==> src/rtl/heap_port_arbiter.sv <==
// Round-robin arbiter sharing one priority-queue heap among NUM_PORTS requesters.
// One heap transaction in flight; pop results are steered back to the issuing port.
module heap_port_arbiter #(
    parameter int NUM_PORTS = 4,
    parameter int W_PORT    = 2,
    parameter int W_D       = 32,
    parameter int W_CNT     = 32
) (
    input  logic                     CLK,
    input  logic                     RST,
    input  logic [NUM_PORTS-1:0]     push_valid,
    input  logic [NUM_PORTS*W_D-1:0] push_data,
    output logic [NUM_PORTS-1:0]     push_ready,
    input  logic [NUM_PORTS-1:0]     pop_req,
    output logic [NUM_PORTS-1:0]     pop_ack,
    output logic [NUM_PORTS-1:0]     pop_valid,
    output logic [W_D-1:0]           pop_data,
    output logic                     pop_empty_err,
    output logic                     heap_write_valid,
    output logic [W_D-1:0]           heap_write_data,
    input  logic                     heap_write_ready,
    output logic                     heap_read_request,
    input  logic [W_D-1:0]           heap_read_data,
    input  logic                     heap_read_valid,
    input  logic                     heap_read_empty,
    output logic                     busy,
    output logic [W_CNT-1:0]         entry_count
);

    typedef enum logic [1:0] {IDLE, PUSH, POP, POP_ERR} state_t;

    state_t               state_q;
    logic [W_PORT-1:0]    rr_ptr_q;
    logic [W_PORT-1:0]    id_q;
    logic [W_D-1:0]       wdata_q;
    logic                 wvalid_q;
    logic                 rreq_q;
    logic [NUM_PORTS-1:0] pop_valid_q;
    logic [W_D-1:0]       pop_data_q;
    logic                 err_q;
    logic [W_CNT-1:0]     cnt_q;

    logic                 found;
    logic [W_PORT-1:0]    gnt;
    logic                 gnt_pop;
    logic [W_D-1:0]       gnt_data;
    logic [NUM_PORTS-1:0] gnt_oh;
    logic [NUM_PORTS-1:0] id_oh;
    logic [W_PORT-1:0]    rr_ptr_d;
    logic                 arb_en;

    // Scan ports starting at rr_ptr; rr_ptr is always < NUM_PORTS.
    always_comb begin
        int idx;
        found = 1'b0;
        gnt   = '0;
        for (int k = 0; k < NUM_PORTS; k++) begin
            idx = int'(rr_ptr_q) + k;
            if (idx >= NUM_PORTS) idx = idx - NUM_PORTS;
            if (!found && (push_valid[idx] || pop_req[idx])) begin
                found = 1'b1;
                gnt   = W_PORT'(idx);
            end
        end
    end

    always_comb begin
        gnt_pop  = 1'b0;
        gnt_data = '0;
        for (int i = 0; i < NUM_PORTS; i++) begin
            if (gnt == W_PORT'(i)) begin
                gnt_pop  = pop_req[i];
                gnt_data = push_data[i*W_D +: W_D];
            end
        end
    end

    assign gnt_oh   = {{(NUM_PORTS-1){1'b0}}, 1'b1} << gnt;
    assign id_oh    = {{(NUM_PORTS-1){1'b0}}, 1'b1} << id_q;
    assign rr_ptr_d = (gnt == W_PORT'(NUM_PORTS-1)) ? '0 : gnt + W_PORT'(1);
    assign arb_en   = (state_q == IDLE) && found;

    assign pop_ack    = (arb_en && gnt_pop)  ? gnt_oh : '0;
    assign push_ready = (arb_en && !gnt_pop) ? gnt_oh : '0;

    always_ff @(posedge CLK) begin
        if (RST) begin
            state_q     <= IDLE;
            rr_ptr_q    <= '0;
            id_q        <= '0;
            wdata_q     <= '0;
            wvalid_q    <= 1'b0;
            rreq_q      <= 1'b0;
            pop_valid_q <= '0;
            pop_data_q  <= '0;
            err_q       <= 1'b0;
            cnt_q       <= '0;
        end else begin
            pop_valid_q <= '0;
            unique case (state_q)
                IDLE: begin
                    if (found) begin
                        rr_ptr_q <= rr_ptr_d;
                        id_q     <= gnt;
                        if (gnt_pop) begin
                            // Empty pops answer at the grant edge; POP_ERR is a cooldown.
                            if (heap_read_empty) begin
                                pop_valid_q <= gnt_oh;
                                err_q       <= 1'b1;
                                pop_data_q  <= '0;
                                state_q     <= POP_ERR;
                            end else begin
                                rreq_q  <= 1'b1;
                                state_q <= POP;
                            end
                        end else begin
                            wdata_q  <= gnt_data;
                            wvalid_q <= 1'b1;
                            state_q  <= PUSH;
                        end
                    end
                end
                PUSH: begin
                    if (heap_write_ready) begin
                        wvalid_q <= 1'b0;
                        cnt_q    <= cnt_q + W_CNT'(1);
                        state_q  <= IDLE;
                    end
                end
                POP: begin
                    if (heap_read_valid) begin
                        rreq_q      <= 1'b0;
                        pop_data_q  <= heap_read_data;
                        pop_valid_q <= id_oh;
                        err_q       <= 1'b0;
                        cnt_q       <= cnt_q - W_CNT'(1);
                        state_q     <= IDLE;
                    end
                end
                POP_ERR: begin
                    state_q <= IDLE;
                end
                default: begin
                    state_q <= IDLE;
                end
            endcase
        end
    end

    assign heap_write_valid  = wvalid_q;
    assign heap_write_data   = wdata_q;
    assign heap_read_request = rreq_q;
    assign pop_valid         = pop_valid_q;
    assign pop_data          = pop_data_q;
    assign pop_empty_err     = err_q;
    assign entry_count       = cnt_q;
    assign busy              = (state_q != IDLE);

endmodule

==> config.mk <==
export PLATFORM = asap7
export DESIGN_NAME = heap_port_arbiter
export DESIGN_NICKNAME = d
export VERILOG_FILES = /design/src/rtl/heap_port_arbiter.sv
export SDC_FILE = /design/constraint.sdc
export NUM_CORES = 1
export LEC_CHECK = 0
export BUFFER_PORTS_ARGS = -buffer_cell BUFx2_ASAP7_75t_R
export CORE_UTILIZATION = 53
export CORNER = TC
export DETAILED_ROUTE_END_ITERATION = 8
export PLACE_DENSITY = 0.82
export RECOVER_POWER = 100
export SLEW_MARGIN = 10
export SYNTH_ARGS = -nofsm -noshare
export SYNTH_HDL_FRONTEND = slang
export SYNTH_SLANG_ARGS = --single-unit
==> constraint.sdc <==
# times in ps, capacitances in fF
create_clock -name CLK -period 680 [get_ports CLK]
set_clock_uncertainty 5 [all_clocks]
set_input_delay 136 -clock CLK [delete_from_list [all_inputs] [get_ports CLK]]
set_output_delay 136 -clock CLK [all_outputs]
set_load 1 [all_outputs]
==> asap7_excerpts/config.mk <==
# Some lines of asap7/config.mk
# A value set with ?= is a default, which the design's own settings replace.
export DONT_USE_CELLS          = *x1p*_ASAP7* *xp*_ASAP7*
export DONT_USE_CELLS          += SDF* ICG*
export IO_PLACER_H             ?= M4
export IO_PLACER_V             ?= M5
export PLACE_DENSITY ?= 0.60
export MIN_ROUTING_LAYER       ?= M2
export MIN_CLK_ROUTING_LAYER   ?= M4
export MAX_ROUTING_LAYER       ?= M7
==> asap7_excerpts/tech.lef <==
# Some lines of asap7/lef/asap7_tech_1x_201209.lef
LAYER M1
  TYPE ROUTING ;
  DIRECTION VERTICAL ;
  PITCH 0.036 ;
  WIDTH 0.018 ;
END M1
LAYER M2
  TYPE ROUTING ;
  DIRECTION HORIZONTAL ;
  WIDTH 0.018 ;
  PITCH 0.045 0.036 ;
END M2
LAYER M3
  TYPE ROUTING ;
  DIRECTION VERTICAL ;
  PITCH 0.036 ;
  WIDTH 0.018 ;
END M3
LAYER M4
  TYPE ROUTING ;
  DIRECTION HORIZONTAL ;
  PITCH 0.048 ;
  WIDTH 0.024 ;
END M4
LAYER M5
  TYPE ROUTING ;
  DIRECTION VERTICAL ;
  PITCH 0.048 ;
  WIDTH 0.024 ;
END M5
LAYER M6
  TYPE ROUTING ;
  DIRECTION HORIZONTAL ;
  PITCH 0.064 ;
  WIDTH 0.032 ;
END M6
LAYER M7
  TYPE ROUTING ;
  DIRECTION VERTICAL ;
  PITCH 0.064 ;
  WIDTH 0.032 ;
  TYPE ROUTING ;
  DIRECTION VERTICAL ;
END M7
# Some lines of asap7/lef/asap7sc7p5t_28_R_1x_220121a.lef
SITE asap7sc7p5t
  CLASS CORE ;
  SIZE 0.054 BY 0.270 ;
END asap7sc7p5t
==> asap7_excerpts/setRC.tcl <==
# Some lines of asap7/setRC.tcl
# Resistance in kohm and capacitance in fF, per um of wire. Final timing uses extracted values instead.
set_layer_rc -layer M2 -resistance 4.62311E-02 -capacitance 1.84542E-01
set_layer_rc -layer M3 -resistance 3.63251E-02 -capacitance 1.53955E-01
set_layer_rc -layer M4 -resistance 2.03083E-02 -capacitance 1.89434E-01
set_layer_rc -layer M5 -resistance 1.93005E-02 -capacitance 1.71593E-01
set_layer_rc -layer M6 -resistance 1.18619E-02 -capacitance 1.76146E-01
set_layer_rc -layer M7 -resistance 1.25311E-02 -capacitance 1.47030E-01
set_wire_rc -signal -resistance 3.23151E-02 -capacitance 1.73323E-01
set_wire_rc -clock -resistance 5.13971E-02 -capacitance 1.44549E-01
==> asap7_excerpts/cells.lib <==
/* An excerpt, not the whole library; the values are those that the flow read. Cells: for some kinds
   of gate, the type with the most instances after synthesis (run 1). Some cells of the worst setup
   path after synthesis (run 1) are included. Delay tables are given for some arcs of that path, cut
   to the rows and columns near its slews and loads. Of an arc's conditions, only those that set its
   delay on the path are kept. Units and nominal conditions, the same in each file, are given once.
   Everything else is left out. */
/* asap7/lib/NLDM/asap7sc7p5t_AO_RVT_TT_nldm_211120.lib.gz */
library (asap7sc7p5t_AO_RVT_TT_nldm_211120) {
  delay_model : table_lookup;
  capacitive_load_unit (1,ff);
  leakage_power_unit : "1pW";
  time_unit : "1ps";
  voltage_unit : "1V";
  input_threshold_pct_fall : 50;
  input_threshold_pct_rise : 50;
  nom_temperature : 25;
  nom_voltage : 0.7;
  output_threshold_pct_fall : 50;
  output_threshold_pct_rise : 50;
  slew_lower_threshold_pct_fall : 10;
  slew_lower_threshold_pct_rise : 10;
  slew_upper_threshold_pct_fall : 90;
  slew_upper_threshold_pct_rise : 90;
  operating_conditions (PVT_0P7V_25C) {
    process : 1;
    temperature : 25;
    voltage : 0.7;
  }
  cell (AO21x1_ASAP7_75t_R) {
    area : 0.08748;
    leakage_power () {
      value : 121.333;
    }
    pin (Y) {
      direction : output;
      function : "(A1 * A2) + (B)";
    }
    pin (A1) {
      direction : input;
      capacitance : 0.556025;
    }
    pin (A2) {
      direction : input;
      capacitance : 0.57002;
    }
    pin (B) {
      direction : input;
      capacitance : 0.570737;
    }
  }
}
/* asap7/lib/NLDM/asap7sc7p5t_INVBUF_RVT_TT_nldm_220122.lib.gz */
library (asap7sc7p5t_INVBUF_RVT_TT_nldm_211120) {
  lu_table_template (delay_template_7x7_x1) {
    variable_1 : input_net_transition;
    variable_2 : total_output_net_capacitance;
  }
  cell (BUFx2_ASAP7_75t_R) {
    area : 0.0729;
    pin (Y) {
      direction : output;
      function : "A";
      timing () {
        related_pin : "A";
        timing_sense : positive_unate;
        timing_type : combinational;
        cell_fall (delay_template_7x7_x1) {
          index_1 ("20, 40, 80");
          index_2 ("1.44, 2.88, 5.76, 11.52, 23.04");
          values ( \
            "23.8343, 26.8191, 32.0155, 41.7962, 60.6564", \
            "30.2713, 33.4216, 38.7057, 48.4234, 67.1997", \
            "39.1506, 42.5447, 48.1008, 57.9234, 76.8625" \
          );
        }
      }
    }
    pin (A) {
      direction : input;
      capacitance : 0.534279;
    }
  }
  cell (INVx1_ASAP7_75t_R) {
    area : 0.04374;
    leakage_power () {
      value : 51.1588;
    }
    pin (Y) {
      direction : output;
      function : "!A";
    }
    pin (A) {
      direction : input;
      capacitance : 0.619928;
    }
  }
  cell (INVx2_ASAP7_75t_R) {
    area : 0.05832;
    pin (Y) {
      direction : output;
      function : "!A";
      timing () {
        related_pin : "A";
        timing_sense : negative_unate;
        timing_type : combinational;
        cell_fall (delay_template_7x7_x1) {
          index_1 ("40, 80, 160");
          index_2 ("2.88, 5.76");
          values ( \
            "17.2747, 24.2315", \
            "22.9061, 32.6405", \
            "30.1373, 43.4081" \
          );
        }
      }
    }
    pin (A) {
      direction : input;
      capacitance : 1.19281;
    }
  }
}
/* asap7/lib/NLDM/asap7sc7p5t_SIMPLE_RVT_TT_nldm_211120.lib.gz */
library (asap7sc7p5t_SIMPLE_RVT_TT_nldm_211120) {
  lu_table_template (delay_template_7x7_x1) {
    variable_1 : input_net_transition;
    variable_2 : total_output_net_capacitance;
  }
  cell (AND2x2_ASAP7_75t_R) {
    area : 0.08748;
    leakage_power () {
      value : 149.786;
    }
    pin (Y) {
      direction : output;
      function : "(A * B)";
    }
    pin (A) {
      direction : input;
      capacitance : 0.483326;
    }
    pin (B) {
      direction : input;
      capacitance : 0.526322;
    }
  }
  cell (AND4x1_ASAP7_75t_R) {
    area : 0.10206;
    pin (Y) {
      direction : output;
      function : "(A * B * C * D)";
      timing () {
        related_pin : "D";
        timing_sense : positive_unate;
        timing_type : combinational;
        cell_rise (delay_template_7x7_x1) {
          index_1 ("20, 40, 80");
          index_2 ("0.72, 1.44, 2.88");
          values ( \
            "32.0554, 36.2086, 43.1849", \
            "34.6562, 38.8643, 45.865", \
            "38.5655, 42.8539, 50.0161" \
          );
        }
      }
    }
    pin (A) {
      direction : input;
      capacitance : 0.59462;
    }
    pin (B) {
      direction : input;
      capacitance : 0.552521;
    }
    pin (C) {
      direction : input;
      capacitance : 0.549304;
    }
    pin (D) {
      direction : input;
      capacitance : 0.567779;
    }
  }
  cell (NAND2x1_ASAP7_75t_R) {
    area : 0.08748;
    pin (Y) {
      direction : output;
      function : "(!A) + (!B)";
      timing () {
        related_pin : "B";
        timing_sense : negative_unate;
        timing_type : combinational;
        cell_rise (delay_template_7x7_x1) {
          index_1 ("20, 40, 80");
          index_2 ("2.88, 5.76, 11.52");
          values ( \
            "22.6515, 34.1504, 57.0868", \
            "29.8862, 41.8162, 64.6018", \
            "40.686, 55.8825, 79.3889" \
          );
        }
      }
    }
    pin (A) {
      direction : input;
      capacitance : 0.990183;
    }
    pin (B) {
      direction : input;
      capacitance : 0.990331;
    }
  }
  cell (XNOR2x1_ASAP7_75t_R) {
    area : 0.17496;
    pin (Y) {
      direction : output;
      function : "(A * B) + (!A * !B)";
      timing () {
        related_pin : "B";
        timing_sense : positive_unate;
        timing_type : combinational;
        when : "A";
        cell_rise (delay_template_7x7_x1) {
          index_1 ("5, 10, 20");
          index_2 ("0.72, 1.44");
          values ( \
            "19.3658, 21.4455", \
            "20.511, 22.589", \
            "22.8288, 24.8575" \
          );
        }
      }
    }
    pin (A) {
      direction : input;
      capacitance : 1.51956;
    }
    pin (B) {
      direction : input;
      capacitance : 1.51635;
    }
  }
}
The excerpt's cells in the synthesized netlist (run 1)
instances and area
  cell type         count  area (sq um)
  AND2x2            162    14.172
  AO21x1            125    10.935
  INVx1             120    5.249
  BUFx2             65     4.738
  AND4x1            19     1.939
  NAND2x1           16     1.400
  XNOR2x1           3      0.525
  INVx2             1      0.058
  other types (33)  457    70.130
  total             968    109.146

Cell delays on the worst setup path before layout (run 1)
Ideal clock, no wire load.

launch
  path type = register -> register
  launch clock arrival = 0.0 ps

arc by arc
  cell type  timing arc  transitions   input transition (ps)  load capacitance (fF)  arc delay (ps)  arrival at the output (ps)
  DFFHQNx1   CLK to QN   rise to rise  0.0                    5.31                   69.2            69.2
  INVx2      A to Y      rise to fall  57.0                   5.36                   26.7            95.9
  NAND2x1    B to Y      fall to rise  30.2                   5.24                   35.9            131.8
  INVx1      A to Y      rise to fall  53.1                   4.82                   35.2            167.1
  BUFx2      A to Y      fall to fall  42.4                   5.20                   38.2            205.3
  BUFx2      A to Y      fall to fall  22.6                   6.54                   34.2            239.5
  BUFx2      A to Y      fall to fall  26.3                   6.39                   35.2            274.7
  FAx1       CI to CON   fall to rise  25.9                   3.05                   43.7            318.4
  AND4x1     D to Y      rise to rise  73.0                   0.54                   36.8            355.2
  OR3x1      C to Y      rise to rise  13.9                   0.40                   15.9            371.1
  AO22x1     A2 to Y     rise to rise  8.3                    0.63                   22.0            393.0
  BUFx3      A to Y      rise to rise  12.9                   5.04                   23.6            416.7
  OA22x2     B1 to Y     rise to rise  19.0                   1.20                   25.2            441.9
  BUFx6f     A to Y      rise to rise  12.2                   7.13                   20.6            462.4
  AND3x1     B to Y      rise to rise  14.8                   1.48                   29.1            491.5
  OA22x2     B1 to Y     rise to rise  19.2                   1.96                   27.2            518.7
  AND5x1     D to Y      rise to rise  14.6                   0.58                   40.9            559.6
  OA21x2     A2 to Y     rise to rise  15.9                   1.51                   24.0            583.6
  XNOR2x1    B to Y      rise to rise  13.0                   0.99                   22.0            605.6
  AND2x4     B to Y      rise to rise  22.3                   0.56                   21.1            626.6

at the end point
  data arrival time = 626.6 ps
  required time = 660.2 ps
  path slack = 33.6 ps

==> results.txt, run 1 <==
- Status: completed
- The max-slew violation count came to 0.
- Total number of placement rows: 52
- Of the available clock period, the critical path in the final layout requires 0.9460.
* CTS clk-pin slew, worst paths: roughly 31 ps
* Die Height: 16.35 um
- Setup violations remaining at the end of the flow were counted as 0.
* DIE WIDTH: about 16 um
* Number of nets with antenna violations after detailed routing: 0
* Number of cells produced by synthesis: 968
- Entering global routing, the biggest net connects 71 pins.
- Worst endpoint required time: roughly 540 ps
- Post-CTS repair changed the size of 0 cells.
* Congestion Overflow GR: 0
- Share of Yosys cell area claimed by the top area cell type: 0.2912
* Drt drc: 0
* Routed length on M4: 464 um
* Fmax: between 1500 and 2000 MHz
* Ys Warns: 1
- Compared with the post-synthesis result, the final layout area differs by 19.06%.
- Overall fraction of global-route tracks in use: 0.1208
- First-pass GRT wire length: 4227 um
- Ant. Diodes: 0
* Worst path slowest cell: AO221x2_ASAP7_75t_R
- Synth Cell Area: 109.1 um2
* Hold Slack: 46.53 ps
* Routed WL per cell: between 2 and 2.5 um
- Unrepaired setup endpoints after global routing: no
- Most common cell in the netlist: AND2x2_ASAP7_75t_R
* Maximum buffer depth of the clock tree: 2
- Count of fill cells added during filler insertion: 1132
* Crit-path cells: BUFx2 > OR3x1 > OA211x2 > AO221x2 > AND2x2 > AO21x1 > OAI21x1 > NOR2x1 > AND2x2 > BUFx2
- Total of max-cap violations: 0
- Post-route core utilization: 0.6468
- Clk sinks: 109
* Number of ports placed on the die boundary: approximately 290
- Accumulated negative setup slack: 0 ps
* Initial drt markers: 195
- STA classifies the critical path endpoint as an output port.
- Total wire length after detailed routing: between 2000 and 3000 um
* TritonCTS Buffers: 9
- The clock tree synthesis step divided the H-tree into 3 levels.
* Synth async-reset ratio: 0
* Number of vias per cell after detailed routing: about 7
- The share of the Yosys chip area taken by registers is 0.2912.
* Post-CTS setup repair buffer count: 0
- The number of nets handed over by synthesis was 1142.
- The setup path with the least slack is of type in2out.
- The clock reaches the later pin of the worst-skew pair after ~69 ps.
* Arr. time, crit path: 502 ps
- Layout Nets: 1370
- Of the cells placed in the final design, the portion with a size suffix greater than 1 is 0.5062.
- Total via count after detailed routing: 9378
* Minimum period implied by the final worst setup slack: 643.3 ps
* Slew headroom: 0.01434
- For the pin with the worst max-slew slack, the measured transition is 315.4 ps.
* Category of cells accounting for the largest share of critical-path delay: compound AO/OA/AOI/OAI gates
- The commonest cells after synthesis are AND2x2_ASAP7_75t_R (162), AO21x1_ASAP7_75t_R (125), INVx1_ASAP7_75t_R (120), DFFHQNx1_ASAP7_75t_R (109), BUFx2_ASAP7_75t_R (65).
- Startpoint Class: input pin
* Post-detail-place hpwl: 2053 um
- M2 WL: 941 um
* I/O Buffers: roughly 280
- Commonest register cell after synthesis: DFFHQNx1_ASAP7_75t_R
* Starting utilization of the core area: 0.5433
- In this run the worst path has a maximum fanout of 22.
* Count of different cell masters after synthesis: 41
- The analysis attributes to cell leakage a power of 0.1269 uW.
* P per Cell Area: 8261 nW/um2
* Clk Tree Root Cell: BUFx4_ASAP7_75t_R
* Min-delay worst type: reg2reg
* Routability cong.: 0.5812
- Core Region: 200.9 um2
- Together, buffers and inverters on the worst path number 2.
* Vias in the first global route: just under 9000
* Library cell with the largest summed area after synthesis: DFFHQNx1_ASAP7_75t_R
- CTS Hold Bufs: 0
- Clock tree from TritonCTS: built
* First-pass DRT Iterations: 4
- Worst voltage drop across the vdd grid: 2.685 mV
* Final count of hold timing violations: 0
* Largest stage delay on the critical path: 65 ps
* Die area: 267.3 um2
* M3 wire len: 1194 um
* Synthesis-stage register bit count: 109
- Mean cell area of the mapped netlist: around 0.11 um2
- Synth area leaders: DFFHQNx1_ASAP7_75t_R (29%), AND2x2_ASAP7_75t_R (13%), AO21x1_ASAP7_75t_R (10%), AND3x1_ASAP7_75t_R (4.9%), INVx1_ASAP7_75t_R (4.8%)
-- report_power, final --
part           leakage (uW)  switching, uW  internal (uW)  total [uW]
combinational        0.0993            322            322         644
clock               0.00339           68.1           65.1         133
sequential           0.0242           32.4            263         296
-- registers in the layout, indices dropped and copies added (netlist names) --
signal             flops
id_q                   2
pop_empty_err          1
state_q                2
pop_valid              4
heap_write_valid       1
heap_read_request      1
heap_write_data       32
pop_data              32
entry_count           32
rr_ptr_q               2
-- metal layers --
metal | track usage | up-vias | part of all wire
M3 | 0.2208 | 748 | 0.44
M6 | 0 | 0 | 0
M1 | - | 3726 | -
M5 | 0.03723 | 0 | 0.047
M4 | 0.07189 | 133 | 0.17
M7 | 0 | - | 0
M2 | 0.2654 | 4771 | 0.35
-- cells by family after synthesis --
family | after synthesis | synth area share
AND/OR/NAND/NOR | 369 | 0.3068
AO/OA/AOI/OAI | 258 | 0.2469
buffers and inverters | 199 | 0.1058
flip-flops | 109 | 0.2912
XOR/XNOR | 32 | 0.04742
adder cells (fa/ha/maj) | 1 | 0.001870
-- final timing paths --
path                                                 endpoint  slack [ps]                       start  cells past startpoint
worst max-delay path                               pop_ack[2]          37                  pop_req[2]                     10
worst min-delay path               pop_empty_err$_SDFFE_PP0P_          47  pop_empty_err$_SDFFE_PP0P_                      1
worst max register to register  heap_write_valid$_SDFFE_PP0P_          96    rr_ptr_q[1]$_SDFFE_PP0P_                     10
worst min register to register     pop_empty_err$_SDFFE_PP0P_          47  pop_empty_err$_SDFFE_PP0P_                      1
-- cells in the final DEF (no fill, tap or decap), types with 15 or more instances in the layout --
master                  n
AND2x2_ASAP7_75t_R    162
AND3x1_ASAP7_75t_R     61
AND4x1_ASAP7_75t_R     19
AO21x1_ASAP7_75t_R    125
BUFx2_ASAP7_75t_R     289
DFFHQNx1_ASAP7_75t_R  109
INVx1_ASAP7_75t_R     121
NAND2x1_ASAP7_75t_R    16
NOR2x1_ASAP7_75t_R     15
OA211x2_ASAP7_75t_R    40
OA21x2_ASAP7_75t_R     45
OR3x1_ASAP7_75t_R      55
XNOR2x2_ASAP7_75t_R    29
-- through the flow --
step | instance area (um2) | power (uW) | setup slack [ps] | cells
2_1_floorplan | 109.1 | 866.4 | 33.57 | 968
3_3_place_gp | 127.6 | 942.1 | 44.47 | 1289
3_5_place_dp | 127.6 | 947.4 | 40.82 | 1289
4_1_cts | 130.1 | 1074 | 40.53 | 1305
5_1_grt | 130.0 | 1111 | 26.51 | 1305
6_report | 130.0 | 1073 | 36.72 | 1305
-- area by class of cell --
class | count | area [um2] | area share
inverter | 122 | 5.365 | 0.04129
sequential | 109 | 31.78 | 0.2446
tap | 104 | 3.033 | 0.02334
clock inverter | 3 | 0.3353 | 0.002580
clock buffer | 13 | 2.114 | 0.01627
timing repair buffer | 294 | 21.51 | 0.1655
multi-input combinational | 660 | 65.81 | 0.5064
Note: power is estimated with default switching activity, not from simulation.
==> inputs of run 2 (changes only) <==
==> constraint.sdc (replaced) <==
# times in ps, capacitances in fF
create_clock -name CLK -period 680 [get_ports CLK]
set_clock_uncertainty 5 [all_clocks]
set_input_delay 68 -clock CLK [delete_from_list [all_inputs] [get_ports CLK]]
set_output_delay 68 -clock CLK [all_outputs]
set_load 5 [all_outputs]
==> run 2 against run 1 <==
Utilization is 0.17 points lower. Sequential power is essentially flat. Sequential share of layout area rose by 0.066 points. Cell count down 0.15%. Count of clock-buffer cells in the layout decreased by 1. Total power rose by 4.0%. Routed wire length decreased by 1.2%. Via count fell by 0.47%. Die area unchanged. Register-to-register slack improved by 24 ps. Worst hold slack got worse by 32 ps. First-iteration DRC count rose by 1.5%. Critical endpoint is now push_ready[1].
==> results.txt, run 2 (synthesis gave the netlist of run 1 again) <==
- Status: completed
* Die Height: 16.35 um
- TritonCTS Buffers: 9
- I/O Buffers: 284
- Total of max-cap violations: 0
- Number of failing setup endpoints in the final timing report: 0
- Worst voltage drop across the vdd grid: about 2.8 mV
- Counting every sink on the clock net gives 109.
* Layout Nets: 1368
* M2 WL: 980 um
* P per Cell Area: 8614 nW/um2
* Clk Tree Root Cell: BUFx4_ASAP7_75t_R
- Post-route fraction of the period consumed by the critical path: 0.8681
* Starting utilization of the core area: 0.5433
- The routed design uses 438 um of M4 wire.
- Hold repair after CTS inserted 0 buffers.
- Placed inst area: 127.4 um2
- Maximum buffer depth of the clock tree: 2
- Total wire length after detailed routing: 2695 um
* Congestion Overflow GR: 0
* Worst Max-Slew Pin Slew: 241.7 ps
- For this run, the total global-route usage over all layers was measured as 0.1199.
- The first global-routing pass estimated 4180 um of wire.
* Slew headroom: 0.2447
* Min-delay worst type: in2reg
* Die area: between 200 and 300 um2
- The worst setup path is captured at an output port.
- Clock tree from TritonCTS: built
* Number of vias per cell after detailed routing: around 7
* Hold Slack: 14.76 ps
- CTS clk-pin slew, worst paths: approximately 32 ps
* Setup CP Type: reg2out
* Commonest cells after routing, fill and taps aside: BUFx2_ASAP7_75t_R (287), AND2x2_ASAP7_75t_R (162), AO21x1_ASAP7_75t_R (125)
- Number of nets with antenna violations after detailed routing: 0
- The pre-antenna-repair detailed-routing pass consisted of 4 iterations.
- Slew Viols, Final: 0
- The smallest clock period supported by the final layout is computed as a little under 600 ps.
- Number of ports placed on the die boundary: 285
* Post-CTS sizing: 0
- Measured along the x axis, the die boundary spans 16.35 um.
* Layout cell share with drive strength beyond 1: 0.5063
* Cell area after layout: 129.6 um2
- In this run, the number of DRC markers left after iteration 0 of detailed routing was 198.
- Total stage count of the critical path: 9
* Final count of hold timing violations: 0
* Unrepaired setup endpoints after global routing: no
- The largest individual stage delay along the critical path comes from the cell BUFx2_ASAP7_75t_R.
- Dividing the detail-routed wire length by the instance count gives roughly 2.1 um.
* Total number of placement rows: 52
* Worst r2r path cells: 14
- Leaving out fill and tap cells, the most frequent cell in the layout is BUFx2_ASAP7_75t_R.
* Category of cells accounting for the largest share of critical-path delay: buffers and inverters
* Maximum fanout encountered on the critical timing path: 60
- The area growth from synthesis to layout is 18.74%.
* Drt drc: 0
- H-Tree Level Count: 3
* Startpoint Class: flop
* Arr. time, crit path: 517 ps
- The critical path goes through INVx1 > OA211x2 > AOI221x1 > BUFx2 > AO21x1 > OAI21x1 > BUFx3 > AND3x1 > BUFx2.
- Fmax: ~1700 MHz
* Routability cong.: 0.5858
- Summed over all cells, the static leakage comes to 0.1260 uW.
* Buffer and inverter count on the worst path: 4
- The largest single stage delay on the critical path is just under 90 ps.
* Accumulated negative setup slack: 0 ps
- Reg2Reg Setup Slack: around 120 ps
- Vias in the first global route: 8486
- Entering global routing, the biggest net connects 71 pins.
- 0 antenna diodes ended up in the layout.
- The cell that appears most often on the critical path is BUFx2_ASAP7_75t_R.
* Core Region: between 200 and 250 um2
- M3 wire len: 1143 um
- Detailed routing inserted a total of ~9300 vias.
- Along the worst hold path, the cell count comes to 2.
* Worst endpoint required time: 607 ps
* Post-route core utilization: 0.6451
* Post-CTS setup repair buffer count: 0
- After legalization and detailed placement, the total HPWL measured 2047 um.
* Clock latency reported for the late side of the worst-skew pair: approximately 69 ps
[run 2: cell types whose count changed in the layout (fill, tap and decap cells not counted), sizes merged]
| cell | change |
|---|---|
| BUF | -3 |
| CKINVDC | +1 |
[run 2: metal layers]
layer	vias up	share of wire	global-route usage
M1	3723	-	-
M2	4723	0.36	0.2689
M3	752	0.42	0.2149
M4	130	0.16	0.06835
M5	6	0.049	0.03953
M6	0	0.00037	0
M7	-	0	0
[run 2: power breakdown]
group | switching [uW] | total [uW] | internal [uW]
Clock | 68.3 | 116 | 48.0
Sequential | 32.3 | 296 | 263
Combinational | 381 | 704 | 323
Total | 482 | 1120 | 634
[run 2: layout make-up]
cell class | count | area (um2)
Clock inverter | 4 | 0.6415
Tap cell | 104 | 3.033
Inverter | 122 | 5.380
Timing Repair Buffer | 292 | 21.36
Clock buffer | 12 | 1.589
Sequential cell | 109 | 31.78
Fill cell | 1145 | 71.31
Multi-Input combinational cell | 660 | 65.81
[run 2: final timing paths]
path | start | endpoint
worst min-delay path | RST | entry_count[31]$_SDFFE_PP0P_
worst max-delay path | rr_ptr_q[1]$_SDFFE_PP0P_ | push_ready[1]
worst max register to register | state_q[1]$_SDFFE_PP0P_ | entry_count[30]$_SDFFE_PP0P_
worst min register to register | heap_read_request$_SDFFE_PP0P_ | heap_read_request$_SDFFE_PP0P_
[run 2: through the flow]
stage	std cells	setup WS (ps)	power (uW)
6_report	1303	89.70	1116
2_1_floorplan	968	33.10	928.0
4_1_cts	1303	109.9	1116
5_1_grt	1303	61.03	1155
3_3_place_gp	1287	134.0	1002
3_5_place_dp	1287	134.3	1006
==> inputs of run 3 (changes only) <==
- CORE_UTILIZATION: 53 -> 57
- PLACE_DENSITY: 0.82 -> 0.88
- clock period: 680 -> 690 ps (I/O delays scaled with it)
==> run 3 against run 2 <==
Sequential cell count unchanged. Clock power about the same. Critical path depth up 1. Worst hold slack better by 4.0 ps. Count of clock-buffer cells in the layout up 2. Sequential share of layout area about the same. Largest cell class unchanged.
==> results.txt, run 3 (synthesis gave the netlist of run 1 again) <==
* Core Region: 185.9 um2
- Layout Nets: 1369
* H-Tree Level Count: 3
- Arr. time, crit path: 566 ps
* Unrepaired setup endpoints after global routing: no
- In the layout the commonest cells are BUFx2_ASAP7_75t_R (288), AND2x2_ASAP7_75t_R (162), AO21x1_ASAP7_75t_R (125).
- Final count of hold timing violations: 0
- Overall fraction of global-route tracks in use: 0.1256
- Placed inst area: 127.4 um2
- The longest clock path from root to sink contains 2 buffers.
- Area of the multi-input gates: approximately 66 um2
* Routed WL per cell: 2.057 um
- The worst setup path is captured at an output port.
- Clock latency reported for the late side of the worst-skew pair: 67 ps
* First-pass GRT wire length: between 4000 and 5000 um
- The cell sitting at the root of the clock tree is a BUFx4_ASAP7_75t_R.
* Worst endpoint required time: 616 ps
- Accumulated negative setup slack: 0 ps
- Footprint of the flip-flops and latches: 31.78 um2
- Post-CTS sizing: 0
* Maximum fanout encountered on the critical timing path: 24
- Static power due to leakage: around 0.13 uW
- In the detailed route, the total length drawn on M3 is roughly 1200 um.
- Clock-pin slew was measured on the worst setup and hold paths at 30 ps.
- Measured along the x axis, the die boundary spans approximately 16 um.
* TritonCTS Buffers: 9
- Cell area after layout: 129.4 um2
- Die area: 250.8 um2
- The flow ran to the end, and the final reports show no timing, DRC or antenna violations.
* Number of failing setup endpoints in the final timing report: 0
* Routability cong.: 0.5899
* Post-CTS setup repair buffer count: 0
- M2 WL: 913 um
* Number of ports placed on the die boundary: 285
* Min-delay worst type: in2reg
* Total via count after detailed routing: 9440
- Final cell count without fillers: 1299
- Die Height: 15.84 um
* Post-route fraction of the period consumed by the critical path: 0.9273
- M4 demand-to-capacity share in global routing: 0.06265
* Pin count of the biggest net entering global routing: around 70
- Fmax: 1563 MHz
- In the routed design, unresolved DRC markers number 0.
- Dividing total power by cell area gives a power density of 8529 nW/um2.
- TritonCTS built the clock tree.
- Headroom to the max-slew limit came out at 0.1724.
- Highest-utilization routing layer at the global route stage: M2
- Setup CP Type: reg2out
- On the critical path, the stage with the largest delay is an instance of DFFHQNx1_ASAP7_75t_R.
* I/O Buffers: roughly 280
- Total wire length after detailed routing: approximately 2700 um
- Crit-path cells: OR3x1 > OA211x2 > AO221x2 > AND2x2 > AO21x1 > OAI21x1 > BUFx2 > NOR2x1 > AND2x2 > BUFx2
- Total of max-cap violations: 0
- The max-slew violation count was 0.
- Count of fill cells added during filler insertion: between 1000 and 1500
- The first detailed-routing pass ran for 4 iterations.
* Ant. Diodes: 0
* Worst voltage drop across the vdd grid: between 2 and 3 mV
* Startpoint Class: flop
- Congestion Overflow GR: 0
- The routed design uses 451 um of M4 wire.
- On the worst path, the slowest cell contributes a delay of 71 ps.
- Fraction of M2 tracks used by global routing: 0.2762
- Using the TritonRoute via totals, the vias-per-cell ratio works out to 7.267.
* Number of nets with antenna violations after detailed routing: 0
- Initial drt markers: 289
* Hold Slack: about 19 ps
- Layout cell share with drive strength beyond 1: 0.5054
* Number of placed instances, taps included: 1284
* Minimum period implied by the final worst setup slack: 639.8 ps
* CTS Hold Bufs: 0
* Clk sinks: 109
- The via count of the first global-routing pass was 8560.
* M3 usage: 0.2330
- Post-detail-place hpwl: 2045 um
- The initial utilization of the core area, before any placement, comes to 0.5871.
- Worst Max-Slew Pin Slew: approximately 260 ps
* Commonest non-fill, non-tap cell in the layout: BUFx2_ASAP7_75t_R
- The area growth from synthesis to layout is 18.53%.
- The floorplan has 50 rows.
[run 3: cell types whose count changed in the layout (fill, tap and decap cells not counted)]
cell / delta
INVx1_ASAP7_75t_R: +1
CKINVDCx6p67_ASAP7_75t_R: -1
BUFx10_ASAP7_75t_R: +2
INVx6_ASAP7_75t_R: -1
INVx5_ASAP7_75t_R: -1
INVx3_ASAP7_75t_R: -1
BUFx2_ASAP7_75t_R: +1
[run 3: stage by stage]
step	utilization	setup slack, ps	power [uW]
floorplan	-	43.10	914.5
global placement	0.6854	134.7	986.8
detailed placement	0.6854	128.7	992.4
CTS	0.6965	70.22	1102
global route	0.6959	28.97	1139
finish	0.6959	50.17	1103
[run 3: area by class of cell]
| class | count | share of cell area |
|---|---|---|
| Inverter | 122 | 0.04136 |
| Tap cell | 100 | 0.02254 |
| Clock buffer | 14 | 0.01544 |
| Multi-Input combinational cell | 660 | 0.5087 |
| Sequential cell | 109 | 0.2457 |
| Timing Repair Buffer | 293 | 0.1657 |
| Clock inverter | 1 | 0.0005635 |
[run 3: path summary, 6_finish.rpt]
path | start | end | slack (ps) | cells past startpoint
max reg2reg | rr_ptr_q[1]$_SDFFE_PP0P_ | pop_data[28]$_SDFFE_PP0P_ | 80 | 10
max | rr_ptr_q[1]$_SDFFE_PP0P_ | pop_ack[1] | 50 | 10
min | RST | entry_count[31]$_SDFFE_PP0P_ | 19 | 2
min reg2reg | pop_empty_err$_SDFFE_PP0P_ | pop_empty_err$_SDFFE_PP0P_ | 48 | 1
[run 3: layer usage]
layer  vias to the layer above  part of all wire
M7                           -                 0
M2                        4786              0.34
M5                           0             0.055
M1                        3724                 -
M4                         135              0.17
M6                           0                 0
M3                         795              0.43
[run 3: critical path, delay by kind of cell, from the launching register on]
family                 cells  cell delay, ps
AO/OA/AOI/OAI              4             180
AND/OR/NAND/NOR            4             144
buffers and inverters      2              98
flip-flops                 1              71
[run 3: power by group]
| group | switching [uW] | internal, uW |
|---|---|---|
| clock network | 60.6 | 56.0 |
| logic | 378 | 318 |
| registers | 31.5 | 260 |
